Note: the PDK is modified. The flow below ran on IHP SG13G2 with a modified .lib file, in which the cells' delays, pin capacitances and power were randomly rescaled. The results are therefore not those of the original IHP SG13G2. The other PDK files (.lef, .gds, wire RC) are unchanged.

--- config.mk ---
export PLATFORM = ihp-sg13g2
export DESIGN_NAME = reg_file_flat
export DESIGN_NICKNAME = d
export VERILOG_FILES = /design/src/rtl/reg_file_if.sv /design/src/rtl/reg_file.sv /design/src/flat_wrapper.sv
export SDC_FILE = /design/constraint.sdc
export NUM_CORES = 2
export LEC_CHECK = 0
export BUFFER_PORTS_ARGS = -buffer_cell sg13g2_buf_4
export CAP_MARGIN = 10
export CORE_ASPECT_RATIO = 0.9
export CORE_MARGIN = 24
export CORE_UTILIZATION = 53
export DETAILED_ROUTE_END_ITERATION = 16
export GPL_TIMING_DRIVEN = 1
export LIB_FILES = /design/modified/sg13g2_stdcell_typ_1p20V_25C.lib
export PLACE_DENSITY = 0.71
export SLEW_MARGIN = 40
export SYNTH_ARGS = -nofsm -noshare
export SYNTH_HDL_FRONTEND = slang
export SYNTH_SLANG_ARGS = --single-unit
--- constraint.sdc ---
create_clock -name clk -period 2.7 [get_ports clk]
set_clock_uncertainty 0.2 [all_clocks]
set_input_delay 0.405 -clock clk [delete_from_list [all_inputs] [get_ports clk]]
set_output_delay 0.405 -clock clk [all_outputs]
set_load 0.005 [all_outputs]
--- src/rtl/reg_file_if.sv ---
// Register-file port bundle: write-back, two read ports and the pending-write scoreboard.
// master drives indices/data (issue/write-back side); slave is the register file itself.
interface reg_file_if #(
    parameter int DATA_W = 32,
    parameter int ADDR_W = 5
);
    logic              we;
    logic [ADDR_W-1:0] wr_addr;
    logic [DATA_W-1:0] wr_data;
    logic [ADDR_W-1:0] rd_addr_a;
    logic [ADDR_W-1:0] rd_addr_b;
    logic [DATA_W-1:0] rd_data_a;
    logic [DATA_W-1:0] rd_data_b;
    logic              busy_set;
    logic [ADDR_W-1:0] busy_addr;
    logic              busy_a;
    logic              busy_b;

    modport master (
        output we, wr_addr, wr_data, rd_addr_a, rd_addr_b, busy_set, busy_addr,
        input  rd_data_a, rd_data_b, busy_a, busy_b
    );

    modport slave (
        input  we, wr_addr, wr_data, rd_addr_a, rd_addr_b, busy_set, busy_addr,
        output rd_data_a, rd_data_b, busy_a, busy_b
    );
endinterface

--- src/rtl/reg_file.sv ---
// 2**ADDR_W x DATA_W register file, r0 hardwired to zero, with a per-register pending-write bit.
// Define REG_FILE_BYPASS_EN to forward the in-flight write-back value and pending state to the read ports.
module reg_file #(
    parameter int DATA_W = 32,
    parameter int ADDR_W = 5
) (
    input  logic       clk,
    input  logic       rst_n,
    reg_file_if.slave  rf
);
    localparam int NREG = 1 << ADDR_W;

    logic [NREG-1:0][DATA_W-1:0] regs;
    logic [NREG-1:0]             pending;

    // Index 0 is never written, so it holds its reset value; the read mux masks it regardless.
    always_ff @(posedge clk) begin
        if (!rst_n) begin
            regs <= '0;
        end else if (rf.we && (rf.wr_addr != '0)) begin
            regs[rf.wr_addr] <= rf.wr_data;
        end
    end

    // The set is issued after the clear so a same-index collision leaves the bit at 1.
    always_ff @(posedge clk) begin
        if (!rst_n) begin
            pending <= '0;
        end else begin
            if (rf.we)
                pending[rf.wr_addr] <= 1'b0;
            if (rf.busy_set && (rf.busy_addr != '0))
                pending[rf.busy_addr] <= 1'b1;
        end
    end

    always_comb begin
        rf.rd_data_a = (rf.rd_addr_a == '0) ? '0 : regs[rf.rd_addr_a];
        rf.rd_data_b = (rf.rd_addr_b == '0) ? '0 : regs[rf.rd_addr_b];
        rf.busy_a    = (rf.rd_addr_a == '0) ? 1'b0 : pending[rf.rd_addr_a];
        rf.busy_b    = (rf.rd_addr_b == '0) ? 1'b0 : pending[rf.rd_addr_b];
`ifdef REG_FILE_BYPASS_EN
        if (rf.we && (rf.wr_addr != '0) && (rf.wr_addr == rf.rd_addr_a)) begin
            rf.rd_data_a = rf.wr_data;
            rf.busy_a    = rf.busy_set && (rf.busy_addr == rf.rd_addr_a);
        end
        if (rf.we && (rf.wr_addr != '0) && (rf.wr_addr == rf.rd_addr_b)) begin
            rf.rd_data_b = rf.wr_data;
            rf.busy_b    = rf.busy_set && (rf.busy_addr == rf.rd_addr_b);
        end
`endif
    end
endmodule

--- src/flat_wrapper.sv ---
// flat-port wrapper written by rule: the top's interface ports become plain ports
module reg_file_flat 
#(
    parameter int DATA_W = 32,
    parameter int ADDR_W = 5
)
  (clk, rst_n, rf_we, rf_wr_addr, rf_wr_data, rf_rd_addr_a, rf_rd_addr_b, rf_busy_set, rf_busy_addr, rf_rd_data_a, rf_rd_data_b, rf_busy_a, rf_busy_b);
  reg_file_if #(.DATA_W(DATA_W), .ADDR_W(ADDR_W)) rf_i ();
  input  logic clk;
  input  logic rst_n;
  input wire logic [$bits(rf_i.we)-1:0] rf_we;
  input wire logic [$bits(rf_i.wr_addr)-1:0] rf_wr_addr;
  input wire logic [$bits(rf_i.wr_data)-1:0] rf_wr_data;
  input wire logic [$bits(rf_i.rd_addr_a)-1:0] rf_rd_addr_a;
  input wire logic [$bits(rf_i.rd_addr_b)-1:0] rf_rd_addr_b;
  input wire logic [$bits(rf_i.busy_set)-1:0] rf_busy_set;
  input wire logic [$bits(rf_i.busy_addr)-1:0] rf_busy_addr;
  output wire logic [$bits(rf_i.rd_data_a)-1:0] rf_rd_data_a;
  output wire logic [$bits(rf_i.rd_data_b)-1:0] rf_rd_data_b;
  output wire logic [$bits(rf_i.busy_a)-1:0] rf_busy_a;
  output wire logic [$bits(rf_i.busy_b)-1:0] rf_busy_b;
  assign rf_i.we = rf_we;
  assign rf_i.wr_addr = rf_wr_addr;
  assign rf_i.wr_data = rf_wr_data;
  assign rf_i.rd_addr_a = rf_rd_addr_a;
  assign rf_i.rd_addr_b = rf_rd_addr_b;
  assign rf_i.busy_set = rf_busy_set;
  assign rf_i.busy_addr = rf_busy_addr;
  assign rf_rd_data_a = rf_i.rd_data_a;
  assign rf_rd_data_b = rf_i.rd_data_b;
  assign rf_busy_a = rf_i.busy_a;
  assign rf_busy_b = rf_i.busy_b;
  reg_file #(.DATA_W(DATA_W), .ADDR_W(ADDR_W)) u_core (.clk(clk), .rst_n(rst_n), .rf(rf_i));
endmodule
--- ihp-sg13g2_excerpts/config.mk ---
# Some lines of ihp-sg13g2/config.mk
# The design's config.mk overrides what is set with ?=.
export DONT_USE_CELLS += \
sg13g2_lgcp_1 \
sg13g2_sighold \
sg13g2_slgcp_1 \
sg13g2_dfrbp_2
export CORE_MARGIN ?= 17.5
export PLACE_DENSITY ?= 0.65
export MIN_ROUTING_LAYER    ?= Metal2
export MAX_ROUTING_LAYER    ?= Metal5
--- ihp-sg13g2_excerpts/tech.lef ---
# Some lines of ihp-sg13g2/lef/sg13g2_tech.lef
LAYER Metal2
  TYPE ROUTING ;
  DIRECTION VERTICAL ;
  PITCH 0.48 ;
  WIDTH 0.20 ;
END Metal2
LAYER Metal3
  TYPE ROUTING ;
  DIRECTION HORIZONTAL ;
  PITCH 0.42 ;
  WIDTH 0.20 ;
END Metal3
LAYER Metal4
  TYPE ROUTING ;
  DIRECTION VERTICAL ;
  PITCH 0.48 ;
  WIDTH 0.20 ;
END Metal4
LAYER Metal5
  TYPE ROUTING ;
  DIRECTION HORIZONTAL ;
  PITCH 0.42 ;
  WIDTH 0.20 ;
END Metal5
# Some lines of ihp-sg13g2/lef/sg13g2_stdcell.lef
SITE CoreSite
  CLASS CORE ;
  SIZE 0.48 BY 3.78 ;
END CoreSite
--- ihp-sg13g2_excerpts/setRC.tcl ---
# Some lines of ihp-sg13g2/setRC.tcl
# kohm/um and pF/um, for estimates until the routed wires are extracted.
set_layer_rc -layer Metal2 -resistance 2.53519E-03 -capacitance 1.69121E-04
set_layer_rc -layer Metal3 -resistance 1.54329E-03 -capacitance 1.82832E-04
set_layer_rc -layer Metal4 -resistance 6.31424E-04 -capacitance 1.66454E-04
set_layer_rc -layer Metal5 -resistance 6.84051E-04 -capacitance 8.57431E-05
set_wire_rc -signal -resistance 2.07259E-03 -capacitance 1.73072E-04
set_wire_rc -clock -resistance 2.48603E-03 -capacitance 1.44812E-04
--- ihp-sg13g2_excerpts/modified/cells.lib ---
/* Modified .lib (not the original IHP SG13G2 values) */
/* Excerpt of the modified library that the flow read. Cells: for some kinds of gate, the type with
   the most instances after synthesis. Some cells of the worst setup path after layout are included.
   Some of that path's arcs have their delay table, with only the index points near the path's slews
   and loads. Further tables are examples, with their first few index points only. Everything else
   is left out. */
/* /design/modified/sg13g2_stdcell_typ_1p20V_25C.lib (modified) */
library (sg13g2_stdcell_typ_1p20V_25C) {
  delay_model : table_lookup;
  capacitive_load_unit (1,pf);
  leakage_power_unit : "1pW";
  time_unit : "1ns";
  voltage_unit : "1V";
  input_threshold_pct_fall : 50;
  input_threshold_pct_rise : 50;
  nom_voltage : 1.2;
  output_threshold_pct_fall : 50;
  output_threshold_pct_rise : 50;
  slew_lower_threshold_pct_fall : 20;
  slew_lower_threshold_pct_rise : 20;
  slew_upper_threshold_pct_fall : 80;
  slew_upper_threshold_pct_rise : 80;
  power_lut_template (POWER_7x7ds1) {
    variable_1 : input_transition_time;
    variable_2 : total_output_net_capacitance;
  }
  lu_table_template (TIMING_DELAY_7x7ds1) {
    variable_1 : input_net_transition;
    variable_2 : total_output_net_capacitance;
  }
  power_lut_template (passive_POWER_7x1ds1) {
    variable_1 : input_transition_time;
  }
  cell (sg13g2_a21oi_1) {
    area : 9.072;
    cell_leakage_power : 97.3055;
    pin (Y) {
      direction : "output";
      function : "!((A1*A2)+B1)";
      timing () {
        related_pin : "A1";
        timing_sense : negative_unate;
        timing_type : combinational;
        cell_rise (TIMING_DELAY_7x7ds1) {
          index_1 ("0.0186, 0.0966, 0.174");
          index_2 ("0.001, 0.0234");
          values ( \
            "0.0286152, 0.109009", \
            "0.0443152, 0.128809", \
            "0.0529093, 0.145456" \
          );
        }
      }
    }
    pin (A1) {
      direction : "input";
      capacitance : 0.00319476;
      rise_capacitance : 0.00316508;
      fall_capacitance : 0.00322444;
    }
    pin (A2) {
      direction : "input";
      capacitance : 0.00323246;
      rise_capacitance : 0.00328157;
      fall_capacitance : 0.00318335;
    }
    pin (B1) {
      direction : "input";
      capacitance : 0.00305099;
      rise_capacitance : 0.00312573;
      fall_capacitance : 0.00297626;
    }
  }
  cell (sg13g2_and2_1) {
    area : 9.072;
    cell_leakage_power : 158.251;
    pin (X) {
      direction : "output";
      function : "(A*B)";
      timing () {
        related_pin : "A";
        timing_sense : positive_unate;
        timing_type : combinational;
        cell_rise (TIMING_DELAY_7x7ds1) {
          index_1 ("0.0186, 0.0966, 0.174");
          index_2 ("0.001, 0.0234");
          values ( \
            "0.0404415, 0.0824", \
            "0.0600772, 0.102629", \
            "0.0729627, 0.116019" \
          );
        }
      }
    }
    pin (A) {
      direction : "input";
      capacitance : 0.00333075;
      rise_capacitance : 0.00333312;
      fall_capacitance : 0.00332837;
    }
    pin (B) {
      direction : "input";
      capacitance : 0.00332232;
      rise_capacitance : 0.00339224;
      fall_capacitance : 0.00325239;
    }
  }
  cell (sg13g2_buf_1) {
    area : 7.2576;
    cell_leakage_power : 99.2853;
    pin (X) {
      direction : "output";
      function : "A";
      timing () {
        related_pin : "A";
        timing_sense : positive_unate;
        timing_type : combinational;
        cell_fall (TIMING_DELAY_7x7ds1) {
          index_1 ("0.0186, 0.0966");
          index_2 ("0.039, 0.0648");
          values ( \
            "0.137063, 0.192161", \
            "0.170002, 0.225144" \
          );
        }
      }
    }
    pin (A) {
      direction : "input";
      capacitance : 0.00276134;
      rise_capacitance : 0.00279713;
      fall_capacitance : 0.00272554;
    }
  }
  cell (sg13g2_dfrbpq_1) {
    area : 48.9888;
    cell_leakage_power : 694.302;
    pin (Q) {
      direction : "output";
      function : "IQ";
      timing () {
        related_pin : "CLK";
        timing_sense : non_unate;
        timing_type : rising_edge;
        cell_rise (TIMING_DELAY_7x7ds1) {
          index_1 ("0.0186, 0.0966");
          index_2 ("0.001, 0.0234, 0.039");
          values ( \
            "0.090661, 0.128502, 0.153626", \
            "0.112452, 0.150627, 0.175818" \
          );
        }
      }
    }
    pin (CLK) {
      direction : "input";
      capacitance : 0.00252041;
      rise_capacitance : 0.00270211;
      fall_capacitance : 0.00230842;
      internal_power () {
        rise_power (passive_POWER_7x1ds1) {
          index_1 ("0.0186, 0.0966");
          values ( \
            "0.0115991, 0.0111935" \
          );
        }
      }
    }
    pin (D) {
      direction : "input";
      capacitance : 0.00129185;
      rise_capacitance : 0.00128267;
      fall_capacitance : 0.00130105;
    }
    pin (RESET_B) {
      direction : "input";
      capacitance : 0.00462886;
      rise_capacitance : 0.0046379;
      fall_capacitance : 0.00462133;
    }
    ff (IQ,IQN) {
      clear : "RESET_B'";
      clocked_on : "CLK";
      next_state : "D";
    }
  }
  cell (sg13g2_dlygate4sd3_1) {
    area : 16.3296;
    pin (X) {
      direction : "output";
      function : "A";
      timing () {
        related_pin : "A";
        timing_sense : positive_unate;
        timing_type : combinational;
        cell_rise (TIMING_DELAY_7x7ds1) {
          index_1 ("0.0186, 0.0966");
          index_2 ("0.001, 0.0234, 0.039");
          values ( \
            "0.331249, 0.406037, 0.449086", \
            "0.370242, 0.445067, 0.488038" \
          );
        }
      }
    }
    pin (A) {
      direction : "input";
      capacitance : 0.00183213;
      rise_capacitance : 0.00180946;
      fall_capacitance : 0.00185483;
    }
  }
  cell (sg13g2_inv_1) {
    area : 5.4432;
    cell_leakage_power : 90.0946;
    pin (Y) {
      direction : "output";
      function : "!(A)";
      timing () {
        related_pin : "A";
        timing_sense : negative_unate;
        timing_type : combinational;
        cell_rise (TIMING_DELAY_7x7ds1) {
          index_1 ("0.0186, 0.0966, 0.174");
          index_2 ("0.001, 0.0234");
          values ( \
            "0.0127501, 0.0526361", \
            "0.0246967, 0.078975", \
            "0.0306648, 0.0998386" \
          );
        }
      }
    }
    pin (A) {
      direction : "input";
      capacitance : 0.00361299;
      rise_capacitance : 0.00367819;
      fall_capacitance : 0.00354779;
    }
  }
  cell (sg13g2_mux2_1) {
    area : 18.144;
    cell_leakage_power : 243.876;
    pin (X) {
      direction : "output";
      function : "(!S*A0)+(S*A1)";
      timing () {
        related_pin : "A0";
        timing_sense : positive_unate;
        timing_type : combinational;
        cell_rise (TIMING_DELAY_7x7ds1) {
          index_1 ("0.0186, 0.0966, 0.174");
          index_2 ("0.001, 0.0234, 0.039");
          values ( \
            "0.0528785, 0.100146, 0.129856", \
            "0.0766482, 0.124138, 0.153913", \
            "0.0928234, 0.140911, 0.170782" \
          );
        }
      }
      internal_power () {
        related_pin : "S";
        rise_power (POWER_7x7ds1) {
          index_1 ("0.0186, 0.0966");
          index_2 ("0.001, 0.0234, 0.039");
          values ( \
            "0.00726142, 0.0075659, 0.0075879", \
            "0.00718834, 0.00747738, 0.0075241" \
          );
        }
      }
    }
    pin (A0) {
      direction : "input";
      capacitance : 0.00258591;
      rise_capacitance : 0.0026254;
      fall_capacitance : 0.00254641;
    }
    pin (A1) {
      direction : "input";
      capacitance : 0.00268269;
      rise_capacitance : 0.00272202;
      fall_capacitance : 0.00264336;
    }
    pin (S) {
      direction : "input";
      capacitance : 0.00469679;
      rise_capacitance : 0.00473983;
      fall_capacitance : 0.00465375;
    }
  }
  cell (sg13g2_nand2_1) {
    area : 7.2576;
    cell_leakage_power : 93.4324;
    pin (Y) {
      direction : "output";
      function : "!(A*B)";
      timing () {
        related_pin : "B";
        timing_sense : negative_unate;
        timing_type : combinational;
        cell_fall (TIMING_DELAY_7x7ds1) {
          index_1 ("0.0966, 0.174");
          index_2 ("0.001, 0.0234");
          values ( \
            "0.0447708, 0.123795", \
            "0.0554784, 0.147269" \
          );
        }
      }
      internal_power () {
        related_pin : "B";
        rise_power (POWER_7x7ds1) {
          index_1 ("0.0186, 0.0966");
          index_2 ("0.001, 0.0234, 0.039");
          values ( \
            "0.00205242, 0.00220766, 0.00218169", \
            "0.00189191, 0.00206443, 0.00206989" \
          );
        }
      }
    }
    pin (A) {
      direction : "input";
      capacitance : 0.00343426;
      rise_capacitance : 0.00348389;
      fall_capacitance : 0.00338462;
    }
    pin (B) {
      direction : "input";
      capacitance : 0.00354396;
      rise_capacitance : 0.00368428;
      fall_capacitance : 0.00340364;
    }
  }
  cell (sg13g2_nor2_1) {
    area : 7.2576;
    cell_leakage_power : 68.8265;
    pin (Y) {
      direction : "output";
      function : "!(A+B)";
      timing () {
        related_pin : "B";
        timing_sense : negative_unate;
        timing_type : combinational;
        cell_rise (TIMING_DELAY_7x7ds1) {
          index_1 ("0.0186, 0.0966");
          index_2 ("0.108, 0.18");
          values ( \
            "0.660982, 1.07842", \
            "0.697739, 1.11566" \
          );
        }
      }
    }
    pin (A) {
      direction : "input";
      capacitance : 0.00383126;
      rise_capacitance : 0.00379535;
      fall_capacitance : 0.00386717;
    }
    pin (B) {
      direction : "input";
      capacitance : 0.00367802;
      rise_capacitance : 0.00377089;
      fall_capacitance : 0.00358513;
    }
  }
  cell (sg13g2_nor2b_2) {
    area : 12.7008;
    pin (Y) {
      direction : "output";
      function : "!(A+!B_N)";
      timing () {
        related_pin : "A";
        timing_sense : negative_unate;
        timing_type : combinational;
        cell_rise (TIMING_DELAY_7x7ds1) {
          index_1 ("0.0966, 0.174");
          index_2 ("0.001, 0.0468, 0.078");
          values ( \
            "0.0518184, 0.204265, 0.295483", \
            "0.0623202, 0.23818, 0.330698" \
          );
        }
      }
    }
    pin (A) {
      direction : "input";
      capacitance : 0.00714628;
      rise_capacitance : 0.00734325;
      fall_capacitance : 0.00694932;
    }
    pin (B_N) {
      direction : "input";
      capacitance : 0.00337739;
      rise_capacitance : 0.00343353;
      fall_capacitance : 0.00332126;
    }
  }
  cell (sg13g2_o21ai_1) {
    area : 9.072;
    cell_leakage_power : 138.038;
    pin (Y) {
      direction : "output";
      function : "!((A1+A2)*B1)";
      timing () {
        related_pin : "A1";
        timing_sense : negative_unate;
        timing_type : combinational;
        cell_rise (TIMING_DELAY_7x7ds1) {
          index_1 ("0.0186, 0.0966, 0.174");
          index_2 ("0.001, 0.0234");
          values ( \
            "0.0601573, 0.201264", \
            "0.0858135, 0.230429", \
            "0.102496, 0.255389" \
          );
        }
      }
    }
    pin (A1) {
      direction : "input";
      capacitance : 0.00370871;
      rise_capacitance : 0.0038106;
      fall_capacitance : 0.00360681;
    }
    pin (A2) {
      direction : "input";
      capacitance : 0.00367466;
      rise_capacitance : 0.00388029;
      fall_capacitance : 0.00346903;
    }
    pin (B1) {
      direction : "input";
      capacitance : 0.00353059;
      rise_capacitance : 0.00362958;
      fall_capacitance : 0.0034316;
    }
  }
  cell (sg13g2_or2_1) {
    area : 9.072;
    cell_leakage_power : 86.1713;
    pin (X) {
      direction : "output";
      function : "(A+B)";
      timing () {
        related_pin : "A";
        timing_sense : positive_unate;
        timing_type : combinational;
        cell_rise (TIMING_DELAY_7x7ds1) {
          index_1 ("0.0186, 0.0966, 0.174");
          index_2 ("0.001, 0.0234");
          values ( \
            "0.0529847, 0.115001", \
            "0.0879186, 0.150426", \
            "0.110447, 0.173772" \
          );
        }
      }
    }
    pin (A) {
      direction : "input";
      capacitance : 0.00269094;
      rise_capacitance : 0.00268064;
      fall_capacitance : 0.00270123;
    }
    pin (B) {
      direction : "input";
      capacitance : 0.00250386;
      rise_capacitance : 0.00256037;
      fall_capacitance : 0.00244734;
    }
  }
  cell (sg13g2_tiehi) {
    area : 7.2576;
    cell_leakage_power : 60.3887;
    pin (L_HI) {
      direction : "output";
      function : "1";
    }
  }
}
# results with the modified .lib
=== The excerpt's cells in the synthesized netlist ===
{| class="wikitable"
|+ Cells by type
! library cell !! number !! total area (µm²)
|-
| dfrbpq_1 || 1024 || 50164.5
|-
| mux2_1 || 876 || 15894.1
|-
| nand2_1 || 816 || 5922.2
|-
| and2_1 || 641 || 5815.2
|-
| a21oi_1 || 403 || 3656.0
|-
| buf_1 || 267 || 1937.8
|-
| nor2_1 || 171 || 1241.0
|-
| o21ai_1 || 103 || 934.4
|-
| or2_1 || 20 || 181.4
|-
| inv_1 || 20 || 108.9
|-
| nor2b_2 || 4 || 50.8
|-
| tiehi || 1 || 7.3
|-
| types not in the excerpt (22) || 1150 || 25597.2
|-
| total || 5496 || 111510.9
|}

=== Slew, load and delay along the final worst setup path ===
Extracted parasitics: loads include the wires, and delays are computed at the effective capacitance, not at the whole load.

* Path type: input-to-reg
* Input arrival: 0.4050 ns

{| class="wikitable"
|+ Arc by arc
! library cell !! pins !! edges !! wire delay to the input (ns) !! slew at the input (ns) !! fanout !! load capacitance (pF) !! arc delay (ns) !! output arrival (ns)
|-
| dlygate4sd3_1 || A -> X || fall -> fall || 0.0001 || 0.0002 || 1 || 0.0078 || 0.3576 || 0.7626
|-
| buf_4 || A -> X || fall -> fall || 0.0001 || 0.0483 || 2 || 0.0217 || 0.0873 || 0.8500
|-
| buf_1 || A -> X || fall -> fall || 0.0007 || 0.0300 || 8 || 0.0479 || 0.1603 || 1.0111
|-
| nor2b_2 || A -> Y || fall -> rise || 0.0009 || 0.1464 || 4 || 0.0201 || 0.1283 || 1.1403
|-
| nand2_1 || B -> Y || rise -> fall || 0.0002 || 0.1153 || 3 || 0.0126 || 0.0899 || 1.2304
|-
| nor2_1 || B -> Y || fall -> rise || 0.0001 || 0.0812 || 7 || 0.1141 || 0.7233 || 1.9538
|-
| buf_4 || A -> X || rise -> rise || 0.0040 || 0.9433 || 7 || 0.0936 || 0.3794 || 2.3371
|-
| nand2_1 || B -> Y || rise -> fall || 0.0034 || 0.1200 || 1 || 0.0038 || 0.0582 || 2.3988
|-
| a21oi_1 || A1 -> Y || fall -> rise || 0.0000 || 0.0331 || 1 || 0.0039 || 0.0420 || 2.4408
|-
| dlygate4sd3_1 || A -> X || rise -> rise || 0.0000 || 0.0444 || 1 || 0.0015 || 0.3458 || 2.7867
|}

* Data arrival time: 2.7867 ns
* Data required time: 2.8533 ns
* Slack: 0.0666 ns

# results with the modified .lib
==> impl_metrics.tcl <==
set metrics [dict create \
    status "finished with violations" \
    violations "negative hold slack, max-fanout violations" \
    crit_type "in -> reg" \
    place_area_sq_mm 0.121 \
    required_ns 2.85 \
    grt_use_total_pct 14.8 \
    p_leak_nw 5760 \
    wl_metal4_um 19200 \
    min_path_type "reg -> reg" \
    die_width_um 532 \
    ant_nets 0 \
    yosysTopAreaCell "dfrbpq_1" \
    critPathMaxFanout 8 \
    synth_area_leaders "dfrbpq_1 (45%), mux4_1 (15%), mux2_1 (14%)" \
    final_max_slew_viol_count 0 \
    synth_warnings 1 \
    design_power_total_mw 39.0 \
    r2r_cells 4 \
    io_buffers 121 \
    clk_pin_slew_ns 0.02 \
    tritoncts "built" \
    post-cts-setup-buffer-count 0 \
    maxCapViolCount 0 \
    post-route-min-period_ns 2.63 \
    area_growth_pct 21.5 \
    dp.cells 6911 \
    grt_pass1_vias 49218 \
    drt_iter0_drc 3946 \
    metal3_wirelength_um 143000 \
    row_count 114 \
    fin_cells 7477 \
    vias 50182 \
    fp.dieH_um 483 \
    diodes 0 \
    ir_drop_mv 13.0 \
    routed_via_density 6.71 \
    worstSkewPairLatency_ns 0.42 \
    r2r_slack_ns 1.51 \
    place.gp.congestion 0.513 \
    n_tap_cell 0 \
    grt_first_pass_wirelength_um 431000 \
    wl_per_cell_um 40.7 \
    highest_layer "Metal5" \
    tightestPinTransition_ns 0.943 \
    synth_top_area_share_pct 45.0 \
    hold_path_depth 2 \
    netlist_instances 5496 \
    crit_path_end_kind "flop" \
    cts_made_buffers 177 \
    first_pass_iters 5 \
    fmax_mhz 380 \
    slew_headroom_pct 62.4 \
    synth_area_sq_mm 0.112 \
    syn_avg_cell_area_sq_um 20.3 \
    start_util_pct 53.5 \
    holdWs_ns -0.00395 \
    coreArea_sq_mm 0.208 \
    dieArea_sq_mm 0.257 \
    fin_ws_ns 0.0666 \
    grt-ovfl-total 0 \
    drcViolationCount 0 \
    setup_tns_ns 0 \
    final_area_sq_mm 0.135 \
    drive_above_1_share_pct 7.09 \
    synth_cell_type_count 34 \
    pre_cts_ws_ns 0.234 \
    synth_flop_cell "dfrbpq_1" \
    clkSinkCount 1024 \
    fin_nets 7535 \
    routed_wirelength_um 304000 \
    grt_max_degree 17 \
    post-route-period-util_pct 97.5 \
    cts_root_buffer "buf_16" \
    dp_hpwl_um 227000 \
    crit_arrival_ns 2.79 \
    powerDensity_mw_per_mm2 288 \
    grt_antenna_before_repair 2 \
    start_kind "primary input" \
    rsz0062_at_grt "false" \
    finish.utilization_pct 65.0 \
    htreeDepth 5 \
    wl_metal2_um 141000 \
    seq_area_frac_synth_pct 45.0 \
    clk_path_buf_depth 4 \
    hold_viol 5 \
    synth-seq-cells 1024 \
    setup_viol 0 \
    drv_fanout 1 \
    ios 122 \
]
## cells in the final DEF (no fill, tap or decap)
master         synthesis  final
nor2b_1               16     16
and2_1               641    641
nor2_1               171    171
or3_1                  1      1
or2_1                 20     20
nand3b_1               1      1
nor4_1                 2      2
mux2_1               876    876
a221oi_1              59     59
buf_16                 7    177
a22oi_1              105    105
or4_1                  4      4
nor2_2                 4      4
a21oi_1              403    403
nand2_2                3      3
dlygate4sd3_1          0    389
nor3_1                64     64
buf_2                148    155
mux4_1               437    437
buf_1                267    690
nor3_2                 1      1
nand3_1               16     16
inv_1                 20     20
tiehi                  1   1024
nand2b_1              52     52
inv_2                  2      2
a21o_1                 4      4
nand2_1              816    816
and3_1                 2      2
buf_8                 51     26
dfrbpq_1            1024   1024
buf_4                164    158
nand4_1                7      7
nor2b_2                4      4
o21ai_1              103    103
## synthesized netlist by cell type, types with 7 or more instances
cell and instances:
and2_1 641, nand4_1 7, buf_16 7, nor2_1 171
buf_8 51, dfrbpq_1 1024, a22oi_1 105, nor2b_1 16
mux4_1 437, buf_2 148, inv_1 20, nand2b_1 52
or2_1 20, nand2_1 816, nand3_1 16, buf_4 164
nor3_1 64, buf_1 267, a221oi_1 59, mux2_1 876
o21ai_1 103, a21oi_1 403
## power by group
| group | internal (mW) | total [mW] | switching, mW |
|---|---|---|---|
| sequential | 21.7 | 21.8 | 0.0549 |
| clock | 9.36 | 14.5 | 5.18 |
| combinational | 1.14 | 2.64 | 1.50 |
## what timing repair did
| item | CTS | global route |
|---|---|---|
| resized for setup | 0 | 0 |
| hold endpoints to repair | 482 | 0 |
| hold buffers | 389 | 0 |
## cell type report
type / count / area (sq um)
multi-input combinational: 3812 / 54000
inverter: 22 / 123
clock buffer: 177 / 8030
tie: 1024 / 7430
timing repair buffer: 1418 / 15700
sequential: 1024 / 50200
fill: 9682 / 72800
## worst paths after layout
path | startpoint | endpoint
max | rf_wr_addr[3] | u_core.regs[730]$_SDFFE_PN0P_
min | u_core.regs[704]$_SDFFE_PN0P_ | u_core.regs[704]$_SDFFE_PN0P_
max reg2reg | u_core.regs[158]$_SDFFE_PN0P_ | u_core.regs[158]$_SDFFE_PN0P_
min reg2reg | u_core.regs[704]$_SDFFE_PN0P_ | u_core.regs[704]$_SDFFE_PN0P_
## registers in the layout, summed over array words and instances, names as in the netlist
register and cells:
u_core.pending 32, u_core.regs 992
## kinds of logic after synthesis
family	count (synthesis)	share of synthesized area [%]
AND/OR/NAND/NOR	1825	13.3
buffers and inverters	659	6.55
flip-flops	1024	45.0
other	1	0.00651
AO/OA/AOI/OAI	674	5.95
multiplexers	1313	29.2
## layer usage
| metal | track usage [%] | vias to the layer above |
|---|---|---|
| Metal1 | - | 23679 |
| Metal2 | 34.0 | 24144 |
| Metal3 | 25.3 | 2313 |
| Metal4 | 0.833 | 46 |
| Metal5 | 0.0302 | - |
## critical path, cell delays in order
cell	delay, ns
dlygate4sd3_1	0.36
buf_4	0.09
buf_1	0.16
nor2b_2	0.13
nand2_1	0.09
nor2_1	0.72
buf_4	0.38
nand2_1	0.06
a21oi_1	0.04
dlygate4sd3_1	0.35
No activity file was read; power rests on OpenSTA's default activity.
